## src/rtl/seq_divider.sv

```systemverilog
// Sequential 32-bit unsigned restoring divider: one quotient bit per Run-enabled
// clock. Operands are captured on the start edge and the result is published on DONE entry.
module seq_divider (
    input  logic        clk,
    input  logic        Reset,
    input  logic        Run,
    input  logic [31:0] Dividend,
    input  logic [31:0] Divisor,
    output logic [31:0] Quotient,
    output logic [31:0] Remainder,
    output logic        Ready,
    output logic        DivZero,
    output logic [1:0]  o_dbg_state
);

    // Handshake: Run high while IDLE starts an operation. Run low while CALC
    // stalls the iteration. The result is held while Ready=1. Ready drops on
    // the first edge that sees Run low in DONE, which returns the block to IDLE.
    typedef enum logic [1:0] {
        IDLE = 2'd0,
        CALC = 2'd1,
        DONE = 2'd2
    } state_t;

    state_t      r_state, w_state_nx;
    logic [5:0]  r_cnt, w_cnt_nx;
    logic [31:0] r_hi, w_hi_nx;
    logic [31:0] r_lo, w_lo_nx;
    logic [31:0] r_dvs, w_dvs_nx;
    logic [31:0] r_quot, w_quot_nx;
    logic [31:0] r_rem, w_rem_nx;
    logic        r_ready, w_ready_nx;
    logic        r_divzero, w_divzero_nx;

    logic [31:0] w_hi_sh;
    logic [32:0] w_trial;
    logic        w_borrow;
    logic [31:0] w_hi_iter;
    logic [31:0] w_lo_iter;

    // Before the last iteration the partial remainder is below 2^31, so a
    // 32-bit shifted value loses nothing.
    assign w_hi_sh   = {r_hi[30:0], r_lo[31]};
    assign w_trial   = {1'b0, w_hi_sh} - {1'b0, r_dvs};
    assign w_borrow  = w_trial[32];
    assign w_hi_iter = w_borrow ? w_hi_sh : w_trial[31:0];
    assign w_lo_iter = {r_lo[30:0], ~w_borrow};

    always_comb begin
        w_state_nx   = r_state;
        w_cnt_nx     = r_cnt;
        w_hi_nx      = r_hi;
        w_lo_nx      = r_lo;
        w_dvs_nx     = r_dvs;
        w_quot_nx    = r_quot;
        w_rem_nx     = r_rem;
        w_ready_nx   = r_ready;
        w_divzero_nx = r_divzero;

        case (r_state)
            IDLE: begin
                if (Run) begin
                    if (Divisor == 32'd0) begin
                        w_state_nx   = DONE;
                        w_quot_nx    = 32'hFFFF_FFFF;
                        w_rem_nx     = Dividend;
                        w_ready_nx   = 1'b1;
                        w_divzero_nx = 1'b1;
                    end else begin
                        w_state_nx = CALC;
                        w_dvs_nx   = Divisor;
                        w_hi_nx    = 32'd0;
                        w_lo_nx    = Dividend;
                        w_cnt_nx   = 6'd0;
                    end
                end
            end

            CALC: begin
                if (Run) begin
                    w_hi_nx  = w_hi_iter;
                    w_lo_nx  = w_lo_iter;
                    w_cnt_nx = r_cnt + 6'd1;
                    if (r_cnt == 6'd31) begin
                        w_state_nx   = DONE;
                        w_quot_nx    = w_lo_iter;
                        w_rem_nx     = w_hi_iter;
                        w_ready_nx   = 1'b1;
                        w_divzero_nx = 1'b0;
                    end
                end
            end

            DONE: begin
                if (!Run) begin
                    w_state_nx   = IDLE;
                    w_ready_nx   = 1'b0;
                    w_divzero_nx = 1'b0;
                end
            end

            default: begin
                w_state_nx   = IDLE;
                w_ready_nx   = 1'b0;
                w_divzero_nx = 1'b0;
            end
        endcase
    end

    always_ff @(posedge clk or posedge Reset) begin
        if (Reset) begin
            r_state   <= IDLE;
            r_cnt     <= 6'd0;
            r_hi      <= 32'd0;
            r_lo      <= 32'd0;
            r_dvs     <= 32'd0;
            r_quot    <= 32'd0;
            r_rem     <= 32'd0;
            r_ready   <= 1'b0;
            r_divzero <= 1'b0;
        end else begin
            r_state   <= w_state_nx;
            r_cnt     <= w_cnt_nx;
            r_hi      <= w_hi_nx;
            r_lo      <= w_lo_nx;
            r_dvs     <= w_dvs_nx;
            r_quot    <= w_quot_nx;
            r_rem     <= w_rem_nx;
            r_ready   <= w_ready_nx;
            r_divzero <= w_divzero_nx;
        end
    end

    assign Quotient    = r_quot;
    assign Remainder   = r_rem;
    assign Ready       = r_ready;
    assign DivZero     = r_divzero;
    assign o_dbg_state = r_state;

endmodule

```

## config.mk

```make
export PLATFORM = asap7
export DESIGN_NAME = seq_divider
export DESIGN_NICKNAME = d
export VERILOG_FILES = /design/src/rtl/seq_divider.sv
export SDC_FILE = /design/constraint.sdc
export NUM_CORES = 1
export LEC_CHECK = 0
export BUFFER_PORTS_ARGS = -buffer_cell BUFx2_ASAP7_75t_R
export CAP_MARGIN = 20
export CORE_AREA = 1 1 19.3 19.5
export CORNER = WC
export CTS_CLUSTER_DIAMETER = 40
export DETAILED_ROUTE_END_ITERATION = 12
export DIE_AREA = 0 0 20.3 20.5
export GPL_TIMING_DRIVEN = 0
export PLACE_DENSITY = 0.7
export SLEW_MARGIN = 10
export SYNTH_ARGS = -nofsm -noshare
export SYNTH_HDL_FRONTEND = slang
export SYNTH_SLANG_ARGS = --single-unit
```

## constraint.sdc

```tcl
# times in ps, capacitances in fF
create_clock -name clk -period 935 [get_ports clk]
set_input_delay 0 -clock clk [delete_from_list [all_inputs] [get_ports clk]]
set_output_delay 0 -clock clk [all_outputs]
set_load 2 [all_outputs]
```

==> results.json, run 1 <==
{
  "synth.distinct_cells": 44,
  "power_leakage_nw": 2140,
  "grt_start_max_net_pins": 33,
  "initial_core_util_pct": 49.0,
  "die_w_um": 20.3,
  "cp.required_ps": 1031,
  "fill_cells": 1858,
  "setup_viol": 0,
  "insertion_delay_ps": 129,
  "worst_hold_path.num_cells": 6,
  "setup_slack_ps": 180,
  "cts_buffer_depth": 2,
  "syn_inst": 1170,
  "maxSlewViolCount": 0,
  "drt_iter0_markers": 254,
  "yosys_warnings": 1,
  "htreeDepth": 4,
  "path_clk_slew_ps": 26,
  "async_reset_ff_share_pct": 100,
  "synth_area_um2": 164,
  "synthToLayoutAreaGrowth_pct": 27.4,
  "dp.final_hpwl_um": 3190,
  "power_density_nw_per_um2": 6350,
  "drive_gt1_share_pct": 48.4,
  "wl_m2_um": 1510,
  "avgSynthCellArea_um2": 0.140,
  "cts_setup_buffers": 0,
  "final_cell_mix": "BUFx2 (428), DFFASRHQNx1 (169), TIEHIx1 (169)",
  "wl_per_cell_um": 2.18,
  "end_kind": "flip-flop",
  "synth_seq_area_share_pct": 39.0,
  "holdWs_ps": 3.79,
  "fp.coreArea_um2": 335,
  "rsz0062_at_grt": "false",
  "finalCriticalPeriod_ps": 755,
  "relSlewSlack_pct": 49.4,
  "crit_path_max_fanout": 10,
  "drt.antenna.violating_nets": 0,
  "arrival_ps": 850,
  "antenna_cells": 0,
  "ios": 135,
  "nets": 1800,
  "start_kind": "flip-flop",
  "tightestPinTransition_ps": 162,
  "synth-seq-cells": 169,
  "cap_violations": 0,
  "synthFlopType": "DFFASRHQNx1",
  "wirelength_um": 4110,
  "num_rows": 68,
  "dp_worst_setup_slack_ps": 196,
  "numPortBuffers": 134,
  "globalRoute.totalOverflow": 0,
  "drc_errors": 0,
  "power_w": 0.00133,
  "cts_tree": "built",
  "setup_tns_ps": 0,
  "m3_length_um": 2050,
  "chipHeight_um": 20.5,
  "viasPerCell": 7.14,
  "gp_congestion": 0.578,
  "die-area_um2": 416,
  "route.m4.wl_um": 439,
  "cts_inserted_buffers": 17,
  "path_class": "flip-flop to flip-flop",
  "cts.sinks": 169,
  "post_cts_resize_count": 0,
  "first_pass_iters": 4,
  "fin_skew_ps": 9.89,
  "ir_drop_mv": 1.79,
  "clockRootBuffer": "BUFx4",
  "grt_pass1_wl_um": 6250,
  "r2r_cells": 13,
  "fmax_mhz": 1320,
  "min_period_over_period_pct": 80.7,
  "final_common_cell": "BUFx2",
  "hp-class": "input pin to flip-flop",
  "report.final.hold_viol_count": 0,
  "cts_hold_buf": 236,
  "vias": 13400,
  "grt_pass1_vias": 12100,
  "grt_usage_pct": 11.9,
  "status": "complete, no violations"
}
cells in the mapped netlist (all sizes together), types with 28 or more instances:
| library cell | n | share of area [%] |
|---|---|---|
| DFFASRHQN | 169 | 39 |
| INV | 124 | 3.3 |
| OA21 | 111 | 6.9 |
| AO21 | 84 | 4.5 |
| NAND2 | 83 | 4.5 |
| AOI21 | 82 | 5.8 |
| AND2 | 72 | 3.9 |
| BUF | 72 | 3.6 |
| XNOR2 | 67 | 6.6 |
| OA211 | 62 | 4.4 |
| AND3 | 55 | 2.9 |
| OR3 | 28 | 1.5 |
metrics by stage:
stage	util, %	std cells	area [µm²]
finish	62.5	1881	209
detailed placement	55.8	1613	187
global route	62.5	1881	209
CTS	62.5	1881	209
global placement	55.3	1608	185
floorplan	-	1338	172
routing by layer:
metal	vias up	track usage [%]	part of all wire (%)
M1	5018	-	-
M2	7415	27.9	37
M3	895	25.2	50
M4	100	2.31	11
M5	0	2.64	2.7
M6	0	0	0
M7	-	0	0
worst paths after layout:
kind                                                from                         to  slack, ps
max in group asynchronous                          Reset       r_dvs[2]$_DFFE_PP0P_        774
worst min-delay path                        Dividend[29]       r_lo[29]$_DFFE_PP0P_          4
worst max-delay path                r_lo[31]$_DFFE_PP0P_       r_hi[19]$_DFFE_PP0P_        180
min in group asynchronous                          Reset  Remainder[21]$_DFFE_PP0P_         15
worst max register to register      r_lo[31]$_DFFE_PP0P_       r_hi[19]$_DFFE_PP0P_        180
worst min register to register  Quotient[25]$_DFFE_PP0P_   Quotient[25]$_DFFE_PP0P_         83
layout make-up:
class / instances / area [µm²] / area share, %
Buffer: 72 / 5.90 / 2.82
Tap cell: 136 / 3.97 / 1.89
Sequential cell: 169 / 64.1 / 30.6
Clock buffer: 20 / 3.79 / 1.81
Inverter: 124 / 5.47 / 2.61
Multi-Input combinational cell: 804 / 88.9 / 42.5
Timing Repair Buffer: 375 / 28.6 / 13.6
Clock inverter: 12 / 1.34 / 0.641
Tie cell: 169 / 7.39 / 3.53
cell families after synthesis:
| family | Yosys count | synth area share, % |
|---|---|---|
| AOI/OAI and AO/OA | 413 | 28.4 |
| xor gates and xnor gates | 74 | 7.26 |
| adders and majority gates | 15 | 1.24 |
| buffers and inverters | 196 | 6.89 |
| DFF | 169 | 39.0 |
| other | 1 | 0.0266 |
| and+or+nand+nor | 302 | 17.2 |
sequential cells by signal, indices dropped and copies added, names as in the netlist:
signal / flops
r_lo: 32
r_cnt: 6
Quotient: 32
DivZero: 1
o_dbg_state: 2
r_hi: 31
Remainder: 32
Ready: 1
r_dvs: 32
where the power goes:
part	switching, W	internal (W)	leakage (nW)	total (W)
Combinational	0.000402	0.000419	1600	0.000822
Clock	0.0000679	0.0000711	95.7	0.000139
Sequential	0.0000784	0.000289	437	0.000367
Total	0.000549	0.000778	2140	0.00133
critical path, stage by stage (launching register included):
cell	delay [ps]
DFFASRHQNx1	129
AND2x2	56
FAx1	47
MAJx2	53
MAJx2	42
AOI211x1	41
OA211x2	62
BUFx6f	32
NOR3x1	20
OA21x2	55
BUFx2	71
AOI22x1	46
NAND2x1	27
OA21x2	38
Note: power is estimated with default switching activity, not from simulation.
==> run 2, diff against run 1 <==
Settings changed: PLACE_DENSITY 0.7 to 0.73.
Clock period 935 ps to 691 ps, I/O delays scaled along.
==> results.json, run 2 (same netlist as run 1, synthesis figures left out) <==
{
  "status": "complete, no violations",
  "htreeDepth": 4,
  "drive_gt1_share_pct": 49.0,
  "numPortBuffers": 134,
  "reg2reg_from": "r_lo[31]$_DFFE_PP0P_",
  "initial_core_util_pct": 49.0,
  "rsz0062_at_grt": "true",
  "fill_cells": 1774,
  "first_pass_iters": 4,
  "min_period_over_period_pct": 98.8,
  "p_sw_w": 0.000754,
  "multi_input_area_um2": 88.9,
  "grt_start_max_net_pins": 49,
  "grt_usage_pct": 12.1,
  "die-area_um2": 416,
  "insertion_delay_ps": 130,
  "setup_viol": 0,
  "path_class": "flip-flop to flip-flop",
  "vias": 13600,
  "cts_inserted_buffers": 17,
  "report.final.hold_viol_count": 0,
  "power_density_nw_per_um2": 8620,
  "start_kind": "flip-flop",
  "arrival_ps": 775,
  "regArea_um2": 64.1,
  "drt_iter0_markers": 285,
  "wl_per_cell_um": 2.18,
  "gp_congestion": 0.589,
  "path_clk_slew_ps": 29,
  "synthToLayoutAreaGrowth_pct": 28.5,
  "startpoint": "r_lo[31]$_DFFE_PP0P_",
  "drt.antenna.violating_nets": 0,
  "nets": 1821,
  "wirelength_um": 4140,
  "cts_buffer_depth": 2,
  "tightestPinTransition_ps": 193,
  "hp-class": "input pin to flip-flop",
  "cts_tree": "built",
  "antenna_cells": 0,
  "cp.required_ps": 783,
  "num_rows": 68,
  "power_leakage_nw": 2160,
  "drc_errors": 0,
  "hold_start": "Divisor[18]",
  "fin_skew_ps": 9.87,
  "final_common_cell": "BUFx2",
  "grt_pass1_wl_um": 6370,
  "end_kind": "flip-flop",
  "cap_violations": 0,
  "fp.coreArea_um2": 335,
  "die_w_um": 20.3,
  "p_int_w": 0.00106,
  "final_cell_mix": "BUFx2 (449), DFFASRHQNx1 (169), TIEHIx1 (169)",
  "finalCriticalPeriod_ps": 682,
  "chipHeight_um": 20.5,
  "dp.final_hpwl_um": 3180,
  "grt_pass1_vias": 12300,
  "r2r_slack_ps": 9,
  "pwr-share-clk_pct": 10.5,
  "maxSlewViolCount": 0,
  "clockRootBuffer": "BUFx4",
  "fin_area_um2": 211,
  "combPwrFrac_pct": 62.2,
  "power_w": 0.00182,
  "seq_power_share_pct": 27.3,
  "ios": 135,
  "globalRoute.totalOverflow": 0,
  "viasPerCell": 7.17,
  "crit_path_max_fanout": 3,
  "dpl_cell_area_um2": 187,
  "fmax_mhz": 1470,
  "p_sw_share_pct": 41.4,
  "ir_drop_mv": 2.80,
  "cts.sinks": 169,
  "relSlewSlack_pct": 39.6
}
-- run 2: through the flow --
step                      hold slack [ps]  cells  setup WS, ps  TNS (ps)  util, %
after floorplan                      7.01   1338          3.55         0        -
after global placement               37.6   1608         -43.6      -921     55.3
after detailed placement             28.5   1611         -48.6     -1145     55.7
after CTS                            5.45   1891         0.531         0     62.8
after global routing                 2.46   1902         -5.74     -25.1     63.0
final                                8.13   1902          8.50         0     63.0
-- run 2: path summary, 6_finish.rpt --
check                                      endpoint  cells past startpoint
min                           r_dvs[18]$_DFFE_PP0P_                      6
min reg2reg                 Quotient[8]$_DFFE_PP0P_                      1
max                            r_hi[22]$_DFFE_PP0P_                     12
max reg2reg                    r_hi[22]$_DFFE_PP0P_                     12
max in group asynchronous       r_hi[5]$_DFFE_PP0P_                      8
min in group asynchronous  Quotient[30]$_DFFE_PP0P_                      7
-- run 2: layout make-up --
cell class	instances	area share (%)
Timing Repair Buffer	397	14.2
Tap cell	136	1.88
Buffer	71	2.73
Sequential cell	169	30.3
Tie cell	169	3.50
Clock inverter	13	0.911
Multi-Input combinational cell	804	42.1
Inverter	124	2.60
Clock buffer	19	1.73
-- run 2: power groups by stage --
stage	clock [W]	combinational (W)	sequential, W
after global placement	0	0.00104	0.000501
after CTS	0.000192	0.00111	0.000496
after floorplan	0	0.000882	0.000482
final	0.000191	0.00113	0.000497
after detailed placement	0	0.00105	0.000502
after global routing	0.000199	0.00118	0.000503
-- run 2: repair_timing --
| item | CTS | global route |
|---|---|---|
| setup buffers | 10 | 12 |
| pin swaps | 4 | 9 |
| hold endpoints to repair | 223 | 0 |
| gates cloned | 0 | 0 |
| setup endpoints to repair | 57 | 34 |
| resized for setup | 1 | 0 |
| hold buffers | 238 | 0 |
-- run 2: layer usage --
layer / up-vias / wire [µm] / global-route usage [%]
M7: - / 0 / 0
M6: 0 / 1 / 0
M5: 4 / 79 / 2.14
M4: 100 / 488 / 2.15
M3: 956 / 2130 / 26.3
M2: 7514 / 1440 / 28.3
M1: 5058 / - / -
-- run 2: worst max-delay path: stages, from the launching register on --
cell and delay, ps:
DFFASRHQNx1 112, AND2x2 49, FAx1 43, MAJx2 51, MAJx2 38, BUFx2 31
AO21x1 39, AO211x2 53, AO21x1 39, XNOR2x2 67, OR3x1 46, OA211x2 56
AOI21x1 20
==> run 3, diff against run 2 <==
Settings changed: CORE_AREA 1 1 19.3 19.5 to 1 1 20.7 17, DIE_AREA 0 0 20.3 20.5 to 0 0 21.7 18, PLACE_DENSITY 0.73 to 0.78, SLEW_MARGIN 10 to 5.
==> results.json, run 3 (same netlist as run 1, synthesis figures left out) <==
{
  "fin_area_um2": 212,
  "min_period_over_period_pct": 102,
  "tightestPinTransition_ps": 121,
  "setup_slack_ps": -16.3,
  "power_density_nw_per_um2": 8730,
  "finalCriticalPeriod_ps": 707,
  "drive_gt1_share_pct": 49.1,
  "cts.sinks": 169,
  "violations": "negative setup slack",
  "holdWs_ps": 5.34,
  "holdPathEnd": "r_lo[29]$_DFFE_PP0P_",
  "cap_violations": 0,
  "crit_path_cell_trace": "AND2x2 > FAx1 > MAJx2 > MAJx2 > AOI211x1 > OA211x2 > OR3x1 > AO21x1 > BUFx6f > OR3x1 > OA211x2 > AOI21x1",
  "worst_hold_path.num_cells": 6,
  "reg2reg_from": "r_lo[31]$_DFFE_PP0P_",
  "end_kind": "flip-flop",
  "drc_errors": 0,
  "final_cell_mix": "BUFx2 (439), DFFASRHQNx1 (169), TIEHIx1 (169)",
  "cts_inserted_buffers": 17,
  "grt_pass1_wl_um": 6640,
  "slowest_delay_ps": 121,
  "viasPerCell": 7.49,
  "path_class": "flip-flop to flip-flop",
  "setup_viol": 21,
  "die-area_um2": 391,
  "chipHeight_um": 18,
  "grt_pass1_vias": 12800,
  "htreeDepth": 4,
  "cp_slowest_cell": "DFFASRHQNx1",
  "cts_tree": "built",
  "ios": 135,
  "hp-class": "input pin to flip-flop",
  "numPortBuffers": 134,
  "antenna_cells": 0,
  "ir_drop_mv": 3.28,
  "first_pass_iters": 4,
  "cp.required_ps": 782,
  "drt_iter0_markers": 325,
  "maxSlewViolCount": 0,
  "hold_start": "Dividend[29]",
  "final_common_cell": "BUFx2",
  "wl_m2_um": 1490,
  "fp.coreArea_um2": 308,
  "synthToLayoutAreaGrowth_pct": 28.9,
  "insertion_delay_ps": 129,
  "dpl_cell_area_um2": 186,
  "relSlewSlack_pct": 62.2,
  "num_rows": 58,
  "fin_skew_ps": 9.55,
  "die_w_um": 21.7,
  "rsz0062_at_grt": "true",
  "vias": 14100,
  "r2r-end": "r_hi[21]$_DFFE_PP0P_",
  "grt_start_max_net_pins": 45,
  "drt.antenna.violating_nets": 0,
  "m3_length_um": 2140,
  "gp_congestion": 0.603,
  "status": "finished with violations",
  "cp_top_family": "compound AO/OA/AOI/OAI gates",
  "wl_per_cell_um": 2.31,
  "start_kind": "flip-flop",
  "final_util_pct": 68.8,
  "clockRootBuffer": "BUFx4",
  "wirelength_um": 4350,
  "report.final.hold_viol_count": 0,
  "r2r_cells": 12,
  "cp.buffers_inverters": 1,
  "cts_buffer_depth": 2,
  "fmax_mhz": 1410,
  "nets": 1823,
  "crit_path_max_fanout": 7,
  "dp.final_hpwl_um": 3250,
  "r2r_slack_ps": -16,
  "cp.depth": 12,
  "globalRoute.totalOverflow": 0,
  "arrival_ps": 798,
  "grt_usage_pct": 13.2,
  "route.m4.wl_um": 615,
  "initial_core_util_pct": 53.4,
  "path_clk_slew_ps": 26,
  "power_leakage_nw": 2220
}
[run 3: area by class of cell]
| type | instances | area, µm² |
|---|---|---|
| clock buffer | 22 | 4.26 |
| buffer | 71 | 5.99 |
| clock inverter | 10 | 1.37 |
| multi-input combinational | 804 | 89.0 |
| sequential | 169 | 64.1 |
| fill | 1576 | 95.9 |
| tie | 169 | 7.39 |
| timing repair buffer | 399 | 30.9 |
| tap | 116 | 3.38 |
| inverter | 124 | 5.50 |
[run 3: power breakdown]
group          leakage, nW  internal (W)  switching, W  total, W
registers              437      0.000390      0.000105  0.000496
logic                 1680      0.000587      0.000565   0.00115
clock network          103      0.000106     0.0000926  0.000199
total                 2220       0.00108      0.000763   0.00185
[run 3: how the worst max path moves through the flow]
stage	slack, ps	start	endpoint
5_1_grt	-30	r_lo[31]$_DFFE_PP0P_	Remainder[0]$_DFFE_PP0P_
3_3_place_gp	-46	r_lo[31]$_DFFE_PP0P_	Remainder[0]$_DFFE_PP0P_
3_5_place_dp	-48	r_lo[31]$_DFFE_PP0P_	r_hi[21]$_DFFE_PP0P_
2_1_floorplan	4	r_lo[31]$_DFFE_PP0P_	r_hi[21]$_DFFE_PP0P_
6_report	-16	r_lo[31]$_DFFE_PP0P_	r_hi[21]$_DFFE_PP0P_
4_1_cts	-17	r_lo[31]$_DFFE_PP0P_	r_hi[21]$_DFFE_PP0P_
[run 3: metal layers]
| layer | track usage [%] | part of all wire, % | vias up |
|---|---|---|---|
| M2 | 31.2 | 34 | 7750 |
| M7 | 0 | 0 | - |
| M4 | 3.78 | 14 | 143 |
| M5 | 2.47 | 2.4 | 2 |
| M3 | 27.2 | 49 | 1153 |
| M1 | - | - | 5063 |
| M6 | 0 | 0.046 | 0 |
[run 3: tightest hold or removal path: stages]
cell,delay [ps]
BUFx2,23
BUFx2,27
BUFx2,30
NAND2x1,23
OA211x2,39
AOI21x1,13
[run 3: through the flow]
step | setup slack, ps | setup TNS (ps) | power [W] | cells
after floorplan | 3.55 | 0 | 0.00136 | 1338
after global placement | -45.7 | -898 | 0.00154 | 1588
after detailed placement | -47.7 | -977 | 0.00155 | 1592
after CTS | -17.1 | -124 | 0.00182 | 1869
after global routing | -30.3 | -791 | 0.00190 | 1884
final | -16.3 | -157 | 0.00185 | 1884
[run 3: repair_timing]
action | in CTS | in global routing
hold endpoints to repair | 190 | 1
setup endpoints to repair | 55 | 57
cloned | 0 | 2
setup buffers | 13 | 12
gates resized for setup | 3 | 18
hold buffers | 233 | 1
pin swaps | 6 | 17
